<file path="src/rtl/video_timing_gen.sv">
// video_timing_gen: free-running raster timing generator.
// The h/v counters form the fetch stage: fetch_* is their combinational decode,
// so a pixel source gets one cycle to respond. de/hs/vs/x/y/frame_start are the
// registered decode of the counters, exactly one clock behind the matching fetch_*.
`timescale 1ns/1ps
module video_timing_gen #(
    parameter int H_ACTIVE = 1280,
    parameter int H_FRONT  = 110,
    parameter int H_SYNC   = 40,
    parameter int H_BACK   = 220,
    parameter int V_ACTIVE = 720,
    parameter int V_FRONT  = 5,
    parameter int V_SYNC   = 5,
    parameter int V_BACK   = 20,
    parameter bit HS_POL   = 1'b1,
    parameter bit VS_POL   = 1'b1
) (
    input  logic        clk,
    input  logic        reset_n,
    output logic        fetch_valid,
    output logic [10:0] fetch_x,
    output logic [10:0] fetch_y,
    output logic        de,
    output logic        hs,
    output logic        vs,
    output logic [10:0] x,
    output logic [10:0] y,
    output logic        frame_start
);

    // Totals must not exceed 2048 so that the last count fits the 11-bit counters.
    localparam int H_TOTAL = H_ACTIVE + H_FRONT + H_SYNC + H_BACK;
    localparam int V_TOTAL = V_ACTIVE + V_FRONT + V_SYNC + V_BACK;

    // 12-bit boundaries so a limit of exactly 2048 still compares correctly.
    localparam logic [11:0] H_ACT_C  = 12'(H_ACTIVE);
    localparam logic [11:0] HS_BEG_C = 12'(H_ACTIVE + H_FRONT);
    localparam logic [11:0] HS_END_C = 12'(H_ACTIVE + H_FRONT + H_SYNC);
    localparam logic [11:0] V_ACT_C  = 12'(V_ACTIVE);
    localparam logic [11:0] VS_BEG_C = 12'(V_ACTIVE + V_FRONT);
    localparam logic [11:0] VS_END_C = 12'(V_ACTIVE + V_FRONT + V_SYNC);
    localparam logic [10:0] H_LAST_C = 11'(H_TOTAL - 1);
    localparam logic [10:0] V_LAST_C = 11'(V_TOTAL - 1);

    // Counter value strictly below a limit.
    function automatic logic below(input logic [10:0] cnt, input logic [11:0] lim);
        return {1'b0, cnt} < lim;
    endfunction

    // Counter value inside the half-open window [lo, hi).
    function automatic logic in_window(input logic [10:0] cnt,
                                       input logic [11:0] lo,
                                       input logic [11:0] hi);
        return ({1'b0, cnt} >= lo) && ({1'b0, cnt} < hi);
    endfunction

    logic [10:0] h_cnt_q, h_cnt_d;
    logic [10:0] v_cnt_q, v_cnt_d;
    logic        de_q, de_d;
    logic        hs_q, hs_d;
    logic        vs_q, vs_d;
    logic [10:0] x_q, x_d;
    logic [10:0] y_q, y_d;
    logic        frame_start_q, frame_start_d;

    // Next-state of the raster counters and decode of the current position.
    always_comb begin
        h_cnt_d = h_cnt_q + 11'd1;
        v_cnt_d = v_cnt_q;
        if (h_cnt_q == H_LAST_C) begin
            h_cnt_d = '0;
            v_cnt_d = (v_cnt_q == V_LAST_C) ? '0 : v_cnt_q + 11'd1;
        end

        fetch_valid   = below(h_cnt_q, H_ACT_C) && below(v_cnt_q, V_ACT_C);
        de_d          = fetch_valid;
        hs_d          = in_window(h_cnt_q, HS_BEG_C, HS_END_C) ? HS_POL : ~HS_POL;
        vs_d          = in_window(v_cnt_q, VS_BEG_C, VS_END_C) ? VS_POL : ~VS_POL;
        x_d           = h_cnt_q;
        y_d           = v_cnt_q;
        frame_start_d = (h_cnt_q == '0) && (v_cnt_q == '0);
    end

    // Stage 0: raster position counters.
    always_ff @(posedge clk or negedge reset_n) begin
        if (!reset_n) begin
            h_cnt_q <= '0;
            v_cnt_q <= '0;
        end else begin
            h_cnt_q <= h_cnt_d;
            v_cnt_q <= v_cnt_d;
        end
    end

    // Stage 1: display outputs, one clock behind the fetch position.
    always_ff @(posedge clk or negedge reset_n) begin
        if (!reset_n) begin
            de_q          <= 1'b0;
            hs_q          <= ~HS_POL;
            vs_q          <= ~VS_POL;
            x_q           <= '0;
            y_q           <= '0;
            frame_start_q <= 1'b0;
        end else begin
            de_q          <= de_d;
            hs_q          <= hs_d;
            vs_q          <= vs_d;
            x_q           <= x_d;
            y_q           <= y_d;
            frame_start_q <= frame_start_d;
        end
    end

    assign fetch_x     = h_cnt_q;
    assign fetch_y     = v_cnt_q;
    assign de          = de_q;
    assign hs          = hs_q;
    assign vs          = vs_q;
    assign x           = x_q;
    assign y           = y_q;
    assign frame_start = frame_start_q;

endmodule

</file>
<file path="config.mk">
export PLATFORM = asap7
export DESIGN_NAME = video_timing_gen
export DESIGN_NICKNAME = d
export VERILOG_FILES = /design/src/rtl/video_timing_gen.sv
export SDC_FILE = /design/constraint.sdc
export NUM_CORES = 1
export LEC_CHECK = 0
export BUFFER_PORTS_ARGS = -buffer_cell BUFx2_ASAP7_75t_R
export CORE_MARGIN = 2.5
export CORE_UTILIZATION = 35
export CORNER = TC
export CTS_CLUSTER_SIZE = 14
export DETAILED_ROUTE_END_ITERATION = 6
export PLACE_DENSITY = 0.67
export SYNTH_ARGS = -nofsm -noshare
export SYNTH_HDL_FRONTEND = slang
export SYNTH_SLANG_ARGS = --single-unit
export TNS_END_PERCENT = 10
</file>
<file path="constraint.sdc">
# times in ps, capacitances in fF
create_clock -name clk -period 350 [get_ports clk]
set_clock_uncertainty 10 [all_clocks]
set_input_delay 52.5 -clock clk [delete_from_list [all_inputs] [get_ports clk]]
set_output_delay 52.5 -clock clk [all_outputs]
set_load 1 [all_outputs]
</file>
==> flow_summary.ini, run 1 <==
[setup_path]
cp-startpoint = fetch_y[7]$_DFFE_PN0P_
start_kind = flop
worst-path-max-fanout = 4
worst-r2r-cell-count = 4
crit_arrival_ps = 271
worstSetupEndpoint = fetch_valid
path_class = reg2out
worstSetupEndpointType = output pin
r2r_start = fetch_x[7]$_DFF_PN0_
worst_path_largest_cell_delay_ps = 80
crit_path_top_delay_cell = DFFASRHQNx1
worstPathRequired_ps = 288
rrSetupSlack_ps = 58
cp_cell_sequence = NOR2x1, AND4x2, OAI21x1, AND4x1, BUFx2
worstReg2RegEnd = fetch_y[7]$_DFFE_PN0P_

[routing]
vias_per_cell = 5.88
wire_per_inst_um = 1.77
drc = 0
vias = 2183
initialDrtViolationCount = 49
routed_wl_um = 658
first_pass_iters = 2
drtAntennaViolNets = 0

[power]
seq_power_share_pct = 50.2
swShare_pct = 30.8
p_switching_uw = 56.9
p_clk_share_pct = 46.0
internal_power_uw = 128
irDropWorstVdd_mv = 1.29
power_leakage_nw = 30.3
combPwrFrac_pct = 3.8
power_per_cell_area_nw_per_um2 = 4600

[logic_synthesis]
async_flop_share_pct = 100
yosysTopAreaCell = DFFASRHQNx1
synth_area_um2 = 32.6
synth_top_area_share_pct = 55.9
synth.area.top_cells = DFFASRHQNx1 (56%), INVx1 (6.3%), XNOR2x2 (4.4%), NOR2x1 (3.2%), AND3x1 (3.0%)
yosysUniqueCellTypes = 31
ys_ff_latch = 48
synthFlopType = DFFASRHQNx1
seq_area_frac_synth_pct = 55.9
syn_avg_cell_area_um2 = 0.159
synthCells = 205
yosysWarnings = 1

[die]
chipHeight_um = 14.6
die_w_um = 14.6
io_pins = 51
start_util_pct = 37.1
coreArea_um2 = 87.7
die-area_um2 = 214
rows = 34

[timing]
finalSetupViolCount = 0
slew_violations = 0
timing.fmax_mhz = 3000
max_slew.worst_pin.slew_ps = 216
hold_violations = 0
slew_headroom_pct = 32.6
setup_tns_ps = 0
period_minus_slack_ps = 333
rsz0062_at_grt = no
finalCritPeriodShare_pct = 95.2

[clocking]
root_buffer = BUFx2
cts_tree = built
cts.path.max_buffers = 2
cts_max_level = 2
clk_pin_slew_ps = 43
clock_latency_ps = 56
cts_buffers = 5
cts_sinks = 48
hold_buffers = 0

[outcome]
status = completed

[global_route]
grt_pass1_vias = 2060
grtUsageTotal_pct = 3.79
grt-ovfl-total = 0
grt_max_degree = 49
grt_pass1_wl_um = 1060

[place]
io_buffers = 50
gp_congestion = 0.558
dpl.hpwl_um = 518

[layout]
syn_to_final_growth_pct = 23.5
nNetsFinal = 304
drive_gt1_share_pct = 31.7
fin_util_pct = 45.8
n_antenna_cell = 0

[hold_path]
hold_class = in2async

[job]
drv_cap = 0
-- synthesized netlist by cell type, drive strengths merged, types with 5 or more instances --
| library cell | n |
|---|---|
| BUF | 11 |
| NOR2 | 12 |
| AND3 | 11 |
| OR3 | 6 |
| AND4 | 7 |
| DFFASRHQN | 48 |
| INV | 49 |
| XNOR2 | 10 |
| OR5 | 6 |
| OR4 | 5 |
| AO21 | 6 |
| AND5 | 7 |
-- worst max-delay path, delay by kind of cell (launching register included) --
kind                   cells  cell delay, ps
AND/OR/NAND/NOR            3              98
flip-flops                 1              80
buffers and inverters      1              21
AO/OA/AOI/OAI              1              15
-- what timing repair did --
action,4_1_cts,5_1_grt
endpoints found under the setup margin,0,1
resized for setup,0,1
setup buffers,0,2
-- layout by cell type, fill, tap and decap left out, drive strengths merged, types with 2 or more instances in the layout --
cell type / count
OA21: 4
OR3: 6
NOR2: 12
INV: 50
AOI21: 2
OR4: 5
AND4: 7
AND3: 11
OA211: 4
BUF: 61
AO21: 6
AO31: 2
TIEHI: 48
OR2: 3
NAND2: 4
OAI21: 2
AND5: 7
DFFASRHQN: 48
AND2: 3
OR5: 6
XNOR2: 10
-- layout make-up --
type	instances	area [um^2]
tie cells	48	2.10
fillers	494	47.5
clock buffers	7	0.714
clock inverters	1	0.0729
well taps	68	1.98
inverters	49	2.17
multi-input cells	96	11.0
flip-flops and latches	48	18.2
repair buffers	54	3.99
-- through the flow --
step | cell area (um^2) | hold slack [ps] | cells | worst slack (ps) | total power [mW]
finish | 40.2 | 21.3 | 371 | 16.8 | 0.185
global route | 40.2 | 26.6 | 371 | 5.83 | 0.191
CTS | 40.0 | 25.4 | 369 | 6.31 | 0.186
detailed placement | 39.2 | 59.0 | 361 | 65.1 | 0.104
global placement | 39.2 | 58.1 | 361 | 69.2 | 0.104
floorplan | 34.6 | 21.3 | 252 | 78.9 | 0.100
-- kinds of logic (layout without fill, tap and decap cells) --
family                    Yosys count  count (layout)  synth area share [%]
buffers and inverters              60             111                  10.3
DFF                                48              48                  55.9
other                               1              48                 0.134
xor gates and xnor gates           10              10                  4.97
and+or+nand+nor                    66              66                  21.5
AOI/OAI and AO/OA                  20              20                  7.17
-- worst min path at each step --
stage / from / to / slack (ps) / depth (start not counted)
after global routing: reset_n / y[6]$_DFF_PN0_ / 27 / 1
final: reset_n / frame_start$_DFF_PN0_ / 21 / 1
after global placement: fetch_y[7]$_DFFE_PN0P_ / y[7]$_DFF_PN0_ / 58 / 1
after CTS: reset_n / x[6]$_DFF_PN0_ / 25 / 1
after floorplan: reset_n / de$_DFF_PN0_ / 21 / 0
after detailed placement: fetch_y[7]$_DFFE_PN0P_ / y[7]$_DFF_PN0_ / 59 / 1
-- registers in the layout, indices dropped and copies added, names as in the netlist --
name	cells
vs	1
x	11
fetch_y	11
y	11
hs	1
frame_start	1
de	1
fetch_x	11
-- per-layer routing --
metal | global-route usage [%] | vias to the layer above | wire, um
M1 | - | 805 | -
M2 | 8.05 | 1189 | 232
M3 | 7.60 | 150 | 329
M4 | 1.07 | 39 | 50
M5 | 1.73 | 0 | 45
M6 | 0 | 0 | 0
M7 | 0 | - | 0
-- power by group through the flow --
stage                     logic [mW]  registers [mW]  clock network (mW)
after floorplan              0.00364          0.0966                   0
after CTS                    0.00690          0.0929              0.0860
after global routing         0.00774          0.0929              0.0900
after global placement       0.00685          0.0967                   0
final                        0.00695          0.0929              0.0851
after detailed placement     0.00691          0.0967                   0
Note: power is estimated with default switching activity, not from simulation.
==> run 2, diff against run 1 <==
Settings changed: CORE_ASPECT_RATIO set to 0.9.
==> flow_summary.ini, run 2 (synthesized netlist as in run 1, its figures left out) <==
[place]
placed_cells = 360
gp_congestion = 0.552
io_buffers = 50
dpl.hpwl_um = 518
dpl_cell_area_um2 = 39.2

[setup_path]
path_class = reg2out
rrSetupSlack_ps = 58
crit_path_top_delay_cell = DFFASRHQNx1
cp_cell_sequence = NOR2x1, AND4x2, OAI21x1, AND4x1, BUFx2
worstReg2RegEnd = fetch_y[7]$_DFFE_PN0P_
path_depth = 5
worstSetupEndpointType = output pin
start_kind = flop
crit_arrival_ps = 266
worst-path-max-fanout = 4
worst_path_largest_cell_delay_ps = 74
cp-startpoint = fetch_y[7]$_DFFE_PN0P_
r2r_start = fetch_x[7]$_DFF_PN0_
worstSetupEndpoint = fetch_valid
cp_num_buf_inv = 1
worst-r2r-cell-count = 4
worstPathRequired_ps = 288
crit_family = simple AND/OR/NAND/NOR gates

[routing]
wire_per_inst_um = 1.80
vias_per_cell = 5.85
vias = 2172
routed_wl_um = 667
first_pass_iters = 4
drtAntennaViolNets = 0
initialDrtViolationCount = 15
drc = 0

[die]
coreArea_um2 = 90.0
chipHeight_um = 14.1
rows = 33
die-area_um2 = 215
io_pins = 51
start_util_pct = 36.2
die_w_um = 15.2

[power]
power_leakage_nw = 30.6
power_per_cell_area_nw_per_um2 = 4530
irDropWorstVdd_mv = 1.68

[global_route]
grt_max_degree = 49
grt_pass1_vias = 1992
grt_pass1_wl_um = 1050
grt-ovfl-total = 0
grtUsageTotal_pct = 3.77

[timing]
timing.fmax_mhz = 3040
setup_tns_ps = 0
slew_violations = 0
hold_violations = 0
whs_ps = 13.1
finalCritPeriodShare_pct = 93.9
max_slew.worst_pin.slew_ps = 225
rsz0062_at_grt = no
slew_headroom_pct = 29.6
period_minus_slack_ps = 329
finalSetupViolCount = 0

[clocking]
clk_pin_slew_ps = 44
cts.path.max_buffers = 2
root_buffer = BUFx2
cts_sinks = 48
cts_buffers = 5
cts_tree = built
hold_buffers = 0
cts_max_level = 2
clock_latency_ps = 58

[layout]
layout_common_cells = BUFx2 (55), DFFASRHQNx1 (48), TIEHIx1 (48)
final_area_um2 = 40.3
mostFrequentLayoutCell = BUFx2
fin_cells = 371
syn_to_final_growth_pct = 23.6
drive_gt1_share_pct = 32.1
n_antenna_cell = 0
nNetsFinal = 306

[job]
drv_cap = 0

[outcome]
status = completed

[hold_path]
hold_class = in2async
## run 2: cell count changes in the layout (fill, tap and decap cells not counted), sizes merged
cell | before | now
BUF | 61 | 62
INV | 50 | 51
## run 2: area by class of cell
cell class | count | area (um^2)
well taps | 66 | 1.92
inverters | 49 | 2.17
tie cells | 48 | 2.10
clock inverters | 2 | 0.160
repair buffers | 56 | 4.17
clock buffers | 6 | 0.569
fillers | 448 | 49.7
flip-flops and latches | 48 | 18.2
multi-input cells | 96 | 11.0
## run 2: worst register-to-register path: stages (launching register included)
cell,delay (ps)
DFFASRHQNx1,93
AND4x2,56
AND5x2,63
NAND3x2,24
OA211x2,44
## run 2: timing repair
action / CTS / global route
resized for setup: 0 / 1
setup buffers: 2 / 1
setup endpoints to repair: 1 / 1
## run 2: per-stage QoR
stage	util, %	setup WS [ps]	total power, mW
2_1_floorplan	-	78.9	0.100
3_3_place_gp	43.6	67.7	0.103
3_5_place_dp	43.6	65.0	0.104
4_1_cts	44.6	3.65	0.184
5_1_grt	44.7	8.44	0.189
6_report	44.7	21.2	0.182
## run 2: worst min path at each step
stage                               from        endpoint  slack (ps)  cells past startpoint
finish                           reset_n  x[4]$_DFF_PN0_          13                      1
global placement    fetch_x[8]$_DFF_PN0_  x[8]$_DFF_PN0_          53                      1
global route                     reset_n  x[4]$_DFF_PN0_          25                      1
detailed placement  fetch_x[8]$_DFF_PN0_  x[8]$_DFF_PN0_          53                      1
CTS                              reset_n  x[6]$_DFF_PN0_          23                      1
floorplan                        reset_n    de$_DFF_PN0_          21                      0
## run 2: per-layer routing
layer / vias to the layer above / track usage, % / routed length [um]
M7: - / 0 / 0
M6: 0 / 0 / 0
M5: 0 / 1.55 / 38
M4: 41 / 1.30 / 61
M3: 138 / 7.41 / 329
M2: 1182 / 8.14 / 237
M1: 811 / - / -
## run 2: power breakdown
part / leakage, nW / switching (mW) / internal, mW / total (mW)
clock network: 0.827 / 0.0532 / 0.0292 / 0.0824
logic: 22.6 / 0.00672 / 0.000160 / 0.00690
registers: 7.16 / 0 / 0.0929 / 0.0929
total: 30.6 / 0.0599 / 0.122 / 0.182
==> run 3, diff against run 2 <==
Settings changed: CTS_BUF_LIST set to BUFx8_ASAP7_75t_R.
==> flow_summary.ini, run 3 (synthesized netlist as in run 1, its figures left out) <==
[outcome]
status = completed

[die]
die-area_um2 = 215
die_w_um = 15.2
rows = 33
chipHeight_um = 14.1
io_pins = 51
coreArea_um2 = 90.0
start_util_pct = 36.2

[place]
io_buffers = 50
gp_congestion = 0.552
dpl.hpwl_um = 518

[setup_path]
worstSetupEndpoint = fetch_valid
crit_path_top_delay_cell = DFFASRHQNx1
crit_path_frequent_cell = AND4x1
worst-r2r-cell-count = 4
crit_arrival_ps = 273
cp-startpoint = fetch_y[6]$_DFFE_PN0P_
worstPathRequired_ps = 288
cp_cell_sequence = NOR2x1, AND4x1, OAI21x1, AND4x1, BUFx2
cp_num_buf_inv = 1
path_depth = 5
rrSetupSlack_ps = 61
worst-path-max-fanout = 5
crit_family = simple AND/OR/NAND/NOR gates
r2r_start = fetch_x[7]$_DFF_PN0_
worstSetupEndpointType = output pin
start_kind = flop
worst_path_largest_cell_delay_ps = 77
path_class = reg2out
worstReg2RegEnd = fetch_y[7]$_DFFE_PN0P_

[timing]
finalCritPeriodShare_pct = 95.9
hold_violations = 0
period_minus_slack_ps = 336
setup_tns_ps = 0
max_slew.worst_pin.slew_ps = 223
timing.fmax_mhz = 2980
slew_headroom_pct = 30.4
finalSetupViolCount = 0
rsz0062_at_grt = no
slew_violations = 0

[power]
power_leakage_nw = 30.5
irDropWorstVdd_mv = 1.63
p_total_uw = 208
power_per_cell_area_nw_per_um2 = 5160

[routing]
vias = 2186
vias_per_cell = 5.94
drc = 0
drtAntennaViolNets = 0
routed_wl_um = 667
initialDrtViolationCount = 47
first_pass_iters = 3
wire_per_inst_um = 1.81

[global_route]
grtUsageTotal_pct = 3.78
grt-ovfl-total = 0
grt_pass1_vias = 2010
grt_max_degree = 49
grt_pass1_wl_um = 1050

[layout]
mostFrequentLayoutCell = BUFx2
drive_gt1_share_pct = 31.1
n_antenna_cell = 0
layout_common_cells = BUFx2 (50), DFFASRHQNx1 (48), TIEHIx1 (48)
n_fill_cell = 446
nNetsFinal = 303
syn_to_final_growth_pct = 23.9

[hold_path]
hold_class = in2async

[clocking]
postCtsSetupBuffers = 0
cts_buffers = 5
cts.path.max_buffers = 2
clock_latency_ps = 50
root_buffer = BUFx8
clk_pin_slew_ps = 19
cts_max_level = 2
hold_buffers = 0
cts_resized = 0
cts_tree = built
cts_sinks = 48

[job]
drv_cap = 0
[run 3: cell types whose count changed in the layout (fill, tap and decap cells not counted)]
cell / previous run / this run
BUFx3: 6 / 3
BUFx8: 0 / 5
AND4x1: 5 / 6
AND4x2: 2 / 1
BUFx2: 55 / 50
BUFx10: 1 / 0
INVx2: 2 / 3
[run 3: cell type report]
cell class	count	area [um^2]	share of cell area, %
clock inverters	3	0.219	0.542
well taps	66	1.92	4.77
flip-flops and latches	48	18.2	45.1
tie cells	48	2.10	5.20
clock buffers	5	0.875	2.17
repair buffers	53	3.91	9.69
inverters	49	2.17	5.38
multi-input cells	96	10.9	27.1
[run 3: per-layer routing]
layer	vias up	routed length [um]	global-route usage (%)
M1	805	-	-
M5	0	40	1.63
M6	0	0	0
M3	139	331	7.63
M4	40	59	1.19
M7	-	0	0
M2	1202	236	7.95
[run 3: how the worst min path moves through the flow]
stage                         startpoint              to  slack (ps)
floorplan                        reset_n    de$_DFF_PN0_          21
global placement    fetch_x[8]$_DFF_PN0_  x[8]$_DFF_PN0_          53
detailed placement  fetch_x[8]$_DFF_PN0_  x[8]$_DFF_PN0_          53
CTS                              reset_n  x[0]$_DFF_PN0_          37
global route                     reset_n  x[4]$_DFF_PN0_          39
finish                           reset_n  x[4]$_DFF_PN0_          24
[run 3: power by group]
group / switching [mW] / total, mW / internal (mW)
logic: 0.00672 / 0.00690 / 0.000160
clock network: 0.0553 / 0.107 / 0.0521
registers: 0 / 0.0939 / 0.0939
total: 0.0620 / 0.208 / 0.146
[run 3: per-stage QoR]
stage               instance area (um^2)  cells  hold slack, ps  util, %  worst slack (ps)
floorplan                           34.6    252            21.3        -              78.9
global placement                    39.2    360            53.0     43.6              67.7
detailed placement                  39.2    360            52.9     43.6              65.0
global route                        40.3    368            39.4     44.8              3.29
CTS                                 40.3    368            36.7     44.8              11.3
finish                              40.3    368            24.2     44.8              14.5
